## config.mk

```make
export PLATFORM = asap7
export DESIGN_NAME = exp_src_ctrl
export DESIGN_NICKNAME = d
export VERILOG_FILES = /design/src/rtl/exp_pkg.sv /design/src/rtl/irq_sync_edge.sv /design/src/rtl/exp_src_ctrl.sv
export SDC_FILE = /design/constraint.sdc
export NUM_CORES = 1
export LEC_CHECK = 0
export ABC_AREA = 1
export BUFFER_PORTS_ARGS = -buffer_cell BUFx4_ASAP7_75t_R
export CORE_ASPECT_RATIO = 1.25
export CORE_MARGIN = 1
export CORE_UTILIZATION = 45
export CORNER = WC
export CTS_CLUSTER_DIAMETER = 40
export DETAILED_ROUTE_END_ITERATION = 6
export HOLD_SLACK_MARGIN = 5.0
export PLACE_DENSITY = 0.67
export SLEW_MARGIN = 10
export SYNTH_ARGS = -nofsm -noshare
export SYNTH_HDL_FRONTEND = slang
export SYNTH_HIERARCHICAL = 1
export SYNTH_MINIMUM_KEEP_SIZE = 0
export SYNTH_SLANG_ARGS = --single-unit
```

## constraint.sdc

```tcl
# times in ps, capacitances in fF
create_clock -name clk -period 700 [get_ports clk]
set_clock_uncertainty 10 [all_clocks]
set_input_delay 105 -clock clk [delete_from_list [all_inputs] [get_ports clk]]
set_output_delay 105 -clock clk [all_outputs]
set_load 2 [all_outputs]
```

## src/rtl/exp_pkg.sv

```systemverilog
// exp_pkg: shared types and helpers for the CP0 exception source controller.
//   NSRC_DEFAULT : default number of interrupt sources (matches CP0 ExpSrc width)
//   MAX_SRC      : widest request vector the priority selector accepts
//   exp_state_e  : controller FSM states
//   prio_sel_t   : priority-select result (valid bit plus winning index)
//   prio_select  : picks the highest set index of a request vector
package exp_pkg;

    localparam int unsigned NSRC_DEFAULT = 3;
    localparam int unsigned MAX_SRC      = 32;
    localparam int unsigned IDX_W        = $clog2(MAX_SRC);

    typedef enum logic [1:0] {
        StIdle    = 2'd0,
        StReq     = 2'd1,
        StService = 2'd2
    } exp_state_e;

    typedef struct packed {
        logic             valid;
        logic [IDX_W-1:0] idx;
    } prio_sel_t;

    // Highest index wins: the loop runs upward so later hits overwrite earlier ones.
    function automatic prio_sel_t prio_select(input logic [MAX_SRC-1:0] req);
        prio_sel_t res;
        res = '0;
        for (int i = 0; i < MAX_SRC; i++) begin
            if (req[i]) begin
                res.valid = 1'b1;
                res.idx   = IDX_W'(i);
            end
        end
        return res;
    endfunction

endpackage

```

## src/rtl/irq_sync_edge.sv

```systemverilog
// irq_sync_edge: synchroniser plus rising-edge detector for one interrupt line.
//   clk      : system clock
//   rst      : synchronous active-high reset, clears every flop
//   irq_in   : asynchronous level interrupt line
//   irq_edge : high for one cycle when the synchronised line goes 0 -> 1
module irq_sync_edge #(
    parameter int unsigned SYNC_STAGES = 2
) (
    input  logic clk,
    input  logic rst,
    input  logic irq_in,
    output logic irq_edge
);

    logic [SYNC_STAGES-1:0] sync_q, sync_d;
    logic                   prev_q, prev_d;

    always_comb begin
        sync_d = {sync_q[SYNC_STAGES-2:0], irq_in};
        prev_d = sync_q[SYNC_STAGES-1];
    end

    always_ff @(posedge clk) begin
        if (rst) begin
            sync_q <= '0;
            prev_q <= 1'b0;
        end else begin
            sync_q <= sync_d;
            prev_q <= prev_d;
        end
    end

    // Because prev also resets to 0, a line held high across reset gives one edge.
    assign irq_edge = sync_q[SYNC_STAGES-1] & ~prev_q;

endmodule

```

## src/rtl/exp_src_ctrl.sv

```systemverilog
// exp_src_ctrl: upstream feeder for the CP0 exception unit.
//   clk, rst   : system clock, synchronous active-high reset
//   irq_in     : asynchronous interrupt lines (rising edges count)
//   mask       : 1 = source blocked; pending is kept but not presented
//   exp_ack    : CP0 took the exception (one-cycle pulse)
//   eret       : ERET retired (one-cycle pulse)
//   lost_clr   : clears the sticky lost flags
//   exp_src    : registered one-hot request to CP0, all-zero = none
//   cause_id   : index of the requested / in-service source
//   pending    : latched, not-yet-acknowledged edges
//   in_service : handler running
//   lost       : sticky, an edge arrived while that source was already pending
module exp_src_ctrl
    import exp_pkg::*;
#(
    parameter int unsigned NSRC        = NSRC_DEFAULT,
    parameter int unsigned SYNC_STAGES = 2
) (
    input  logic                    clk,
    input  logic                    rst,
    input  logic [NSRC-1:0]         irq_in,
    input  logic [NSRC-1:0]         mask,
    input  logic                    exp_ack,
    input  logic                    eret,
    input  logic                    lost_clr,
    output logic [NSRC-1:0]         exp_src,
    output logic [$clog2(NSRC)-1:0] cause_id,
    output logic [NSRC-1:0]         pending,
    output logic                    in_service,
    output logic [NSRC-1:0]         lost
);

    localparam int unsigned CW = $clog2(NSRC);

    exp_state_e      state_q, state_d;
    logic [NSRC-1:0] exp_src_q, exp_src_d;
    logic [CW-1:0]   cause_id_q, cause_id_d;
    logic [NSRC-1:0] pending_q, pending_d;
    logic [NSRC-1:0] lost_q, lost_d;

    logic [NSRC-1:0] edges;
    logic [NSRC-1:0] ack_clr;
    logic [NSRC-1:0] lost_set;
    prio_sel_t       sel;
    logic            unused_idx_hi;

    for (genvar g = 0; g < NSRC; g++) begin : g_sync
        irq_sync_edge #(
            .SYNC_STAGES(SYNC_STAGES)
        ) u_sync (
            .clk     (clk),
            .rst     (rst),
            .irq_in  (irq_in[g]),
            .irq_edge(edges[g])
        );
    end

    assign sel           = prio_select(MAX_SRC'(pending_q & ~mask));
    assign unused_idx_hi = ^sel.idx[IDX_W-1:CW];

    always_comb begin
        state_d    = state_q;
        exp_src_d  = exp_src_q;
        cause_id_d = cause_id_q;
        ack_clr    = '0;

        unique case (state_q)
            StIdle: begin
                if (sel.valid) begin
                    exp_src_d                  = '0;
                    exp_src_d[sel.idx[CW-1:0]] = 1'b1;
                    cause_id_d                 = sel.idx[CW-1:0];
                    state_d                    = StReq;
                end
            end
            StReq: begin
                // The source was unmasked on entry, so the first cycle its mask reads
                // high here is the rise; ack takes precedence over withdrawal.
                if (exp_ack) begin
                    ack_clr[cause_id_q] = 1'b1;
                    exp_src_d           = '0;
                    state_d             = StService;
                end else if (mask[cause_id_q]) begin
                    exp_src_d = '0;
                    state_d   = StIdle;
                end
            end
            StService: begin
                if (eret) begin
                    state_d = StIdle;
                end
            end
            default: begin
                state_d   = StIdle;
                exp_src_d = '0;
            end
        endcase

        // A fresh edge beats the ack clear, and is not counted as lost since the
        // old occurrence is being consumed in the same cycle.
        lost_set  = edges & pending_q & ~ack_clr;
        pending_d = (pending_q & ~ack_clr) | edges;
        lost_d    = (lost_clr ? '0 : lost_q) | lost_set;
    end

    always_ff @(posedge clk) begin
        if (rst) begin
            state_q    <= StIdle;
            exp_src_q  <= '0;
            cause_id_q <= '0;
            pending_q  <= '0;
            lost_q     <= '0;
        end else begin
            state_q    <= state_d;
            exp_src_q  <= exp_src_d;
            cause_id_q <= cause_id_d;
            pending_q  <= pending_d;
            lost_q     <= lost_d;
        end
    end

    assign exp_src    = exp_src_q;
    assign cause_id   = cause_id_q;
    assign pending    = pending_q;
    assign lost       = lost_q;
    assign in_service = (state_q == StService);

endmodule

```

==> run summary <==
GRT
----------------------------------------------------------------------------------------------------
M2 usage in global routing                                                                     11.1%
Busiest metal layer after global routing                                                          M2
Number of global-route vias before repair                                                        941
Largest net degree at the start of global routing                                                 21
M3 routing resource usage after global routing                                                 9.21%
Global-route M4 utilization                                                                    2.07%
Total track usage                                                                              5.00%
First-pass GRT wire length                                                                    397 µm
Overflow after GRT                                                                                 0

PLACEMENT
----------------------------------------------------------------------------------------------------
Post-detail-place hpwl                                                                        195 µm
Number of buffers inserted by port buffering                                                      22
Post-Place Cells                                                                                 188
Post-place instance area                                                                    18.7 µm²
Final RePlAce weighted congestion                                                              0.477

CRITICAL PATH
----------------------------------------------------------------------------------------------------
Crit path kind                                                                          flop to output pin
Worst path arrival time                                                                       311 ps
Top delay family on crit path                                                             flip-flops
Cell Chain, Critical Path                                                               INVx11, BUFx4
Sort of element at the start of the critical path                                               flop
Max stage delay cell, worst path                                                        DFFHQNx1_ASAP7_75t_R
Number of buffers and inverters on the critical path                                               2
Critical path capture point type                                                          output pin
R2R Setup Slk                                                                                 350 ps
Length in cells of the worst reg-to-reg path                                                       5
Critical Path Stages                                                                               2
Required time of the critical path                                                            585 ps
Worst-path maximum fanout                                                                          6
Largest incremental delay on the critical path                                                163 ps

CLOCKING
----------------------------------------------------------------------------------------------------
TritonCTS clock tree                                                                           built
Worst-case clock buffer depth                                                                      2
Number of cells upsized or downsized after cts                                                     0
Count of hold-fix buffers inserted at cts                                                          0
Inserted Clock Buffers                                                                             3
Count of H-tree levels built during CTS                                                            1
Clk Tree Root Cell                                                                      BUFx2_ASAP7_75t_R
Buffers inserted during post-CTS setup optimization                                                0
CTS sink count                                                                                    22
Clock-pin slew reported for the worst setup and hold paths after clock tree synthesis          60 ps
Insertion delay to the later sink of the worst-skew pair                                       72 ps

LAYOUT
----------------------------------------------------------------------------------------------------
Number of antenna repair diodes                                                                    0
Nets                                                                                             158
Layout cell share with drive strength beyond 1                                                 31.5%
Fin util                                                                                       59.1%
Final instance count without filler cells                                                        192
Syn-to-layout area delta                                                                       22.9%
Post-layout instance area                                                                   19.0 µm²
Fill cell total of the finished layout                                                           196

STA
----------------------------------------------------------------------------------------------------
Relative slew margins                                                                          44.8%
Measured slew at the worst slew-check pin                                                     177 ps
Fmax                                                                                        2350 MHz
Final sum of negative setup slack                                                               0 ps
Post-layout minimum cycle time                                                                426 ps
RSZ-0062 raised after global routing                                                              no
Hold Fails Final Rpt                                                                               0
Post-route fraction of the period consumed by the critical path                                60.9%
Number of failing setup endpoints in the final timing report                                       0
Total count of max-transition violations in the final report                                       0

MIN PATH
----------------------------------------------------------------------------------------------------
Path class of the lowest-slack min-delay path                                           input port to flop
Hold Path Depth                                                                                    3

YOSYS
----------------------------------------------------------------------------------------------------
Syn. warnings                                                                                     35
Cell accounting for the most synthesized area                                           DFFHQNx1_ASAP7_75t_R
Summed instance area of the synthesized netlist                                             15.5 µm²
Synth Net Count                                                                                  133
Average cell area after synthesis                                                          0.127 µm²
Register bit total from synthesis                                                                 22
Top cell type's share of synthesized area                                                      41.5%
Fraction of registers with async set/reset                                                        0%
Distinct cells, synth                                                                             21
Cell types occupying the most area after synthesis                                      DFFHQNx1_ASAP7_75t_R, NOR2x1_ASAP7_75t_R, NAND2x1_ASAP7_75t_R, AOI21x1_ASAP7_75t_R, INVx1_ASAP7_75t_R
Most common library cells after synthesis                                               DFFHQNx1_ASAP7_75t_R, INVx1_ASAP7_75t_R, NOR2x1_ASAP7_75t_R
Register area share after synthesis                                                            41.5%
Mapped Cells                                                                                     122
Cell with the most instances after synthesis                                            DFFHQNx1_ASAP7_75t_R
Primary FF master, synth                                                                DFFHQNx1_ASAP7_75t_R

DRT
----------------------------------------------------------------------------------------------------
Total Wirelength                                                                              230 µm
Number of design-rule violations left by the first detailed-router iteration                      13
# DRC                                                                                              0
Number of nets still failing antenna checks after routing                                          0
Vias after detailed routing                                                                      920
WL/cell                                                                                      1.20 µm
Detailed Routing Iterations Pass 1                                                                 2
Per-cell via count in the routed design                                                         4.79

DIE
----------------------------------------------------------------------------------------------------
Initial core utilization                                                                       48.1%
Total die area                                                                              62.0 µm²
Core area                                                                                   32.2 µm²
Height of the die                                                                            8.56 µm
Rows                                                                                              23
Width of the die                                                                             7.24 µm
Ports                                                                                             23

POWER
----------------------------------------------------------------------------------------------------
Pwr Density                                                                              2940 nW/µm²
Largest vdd supply drop                                                                      1.41 mV
Static leakage                                                                                255 nW

RUN STATUS
----------------------------------------------------------------------------------------------------
Run status                                                                              finished clean

JOB
----------------------------------------------------------------------------------------------------
Max-cap viol count                                                                                 0

area by class of cell:
class	count	area, µm²	area share (%)
Tap cell	46	1.34	7.06
Clock inverter	1	0.0729	0.383
Sequential cell	22	6.42	33.7
Multi-Input combinational cell	68	7.01	36.9
Clock buffer	3	0.219	1.15
Timing Repair Buffer	22	2.25	11.8
Inverter	30	1.71	8.97
worst paths after layout:
kind / startpoint / endpoint
setup reg to reg: cause_id[0]$_SDFFE_PP0P_ / exp_src[0]$_SDFFE_PP0P_
hold reg to reg: g_sync[1].u_sync/sync_q[0]$_SDFF_PP0_ / g_sync[1].u_sync/sync_q[1]$_SDFF_PP0_
hold / removal: irq_in[1] / g_sync[1].u_sync/sync_q[0]$_SDFF_PP0_
setup / recovery: cause_id[0]$_SDFFE_PP0P_ / cause_id[0]
layout by cell type (no fill, tap or decap), types with 2 or more instances in the layout:
cell type	synthesis	layout
AOI21x1_ASAP7_75t_R	9	9
BUFx2_ASAP7_75t_R	1	3
BUFx4_ASAP7_75t_R	0	22
DFFHQNx1_ASAP7_75t_R	22	22
INVx1_ASAP7_75t_R	21	21
INVx2_ASAP7_75t_R	5	5
INVx3_ASAP7_75t_R	1	2
NAND2x1_ASAP7_75t_R	17	17
NAND2x2_ASAP7_75t_R	2	2
NAND3x1_ASAP7_75t_R	3	3
NOR2x1_ASAP7_75t_R	18	18
OA21x2_ASAP7_75t_R	7	7
OAI21x1_ASAP7_75t_R	6	6
OR3x1_ASAP7_75t_R	2	2
flip-flops by register name (all words and copies together) (netlist names):
register and count:
g_sync.u_sync/prev_q 3, g_sync.u_sync/sync_q 6, lost 3, state_q 2
pending 3, exp_src 3, cause_id 2
logic make-up (layout without fill, tap and decap cells):
family / Yosys count / after routing / synth area share, %
AOI/OAI and AO/OA: 23 / 23 / 17.1
buffers and inverters: 32 / 56 / 13.2
DFF: 22 / 22 / 41.5
and+or+nand+nor: 45 / 45 / 28.3
tightest hold or removal path, cell delays in order:
cell and delay (ps):
BUFx4_ASAP7_75t_R 34, INVx1_ASAP7_75t_R 12, NOR2x1_ASAP7_75t_R 12
report_power, final:
part / total (W) / internal (W) / switching, W / leakage, nW
registers: 0.0000318 / 0.0000306 / 0.00000114 / 58.2
clock network: 0.0000130 / 0.00000398 / 0.00000900 / 3.89
logic: 0.0000110 / 0.00000470 / 0.00000613 / 193
per-layer routing:
metal  part of all wire, %  routed length (µm)
M4                     7.8                  18
M5                     3.9                   9
M2                      42                  97
M6                       0                   0
M3                      45                 104
M7                       0                   0
through the flow:
stage / setup WS [ps] / hold WS [ps] / total power, W
final: 274 / 50.5 / 0.0000558
after global routing: 262 / 43.9 / 0.0000579
after CTS: 272 / 48.3 / 0.0000563
after detailed placement: 354 / 62.8 / 0.0000442
after global placement: 362 / 62.2 / 0.0000441
after floorplan: 403 / 60.2 / 0.0000410
(Power assumes the default switching activity.)
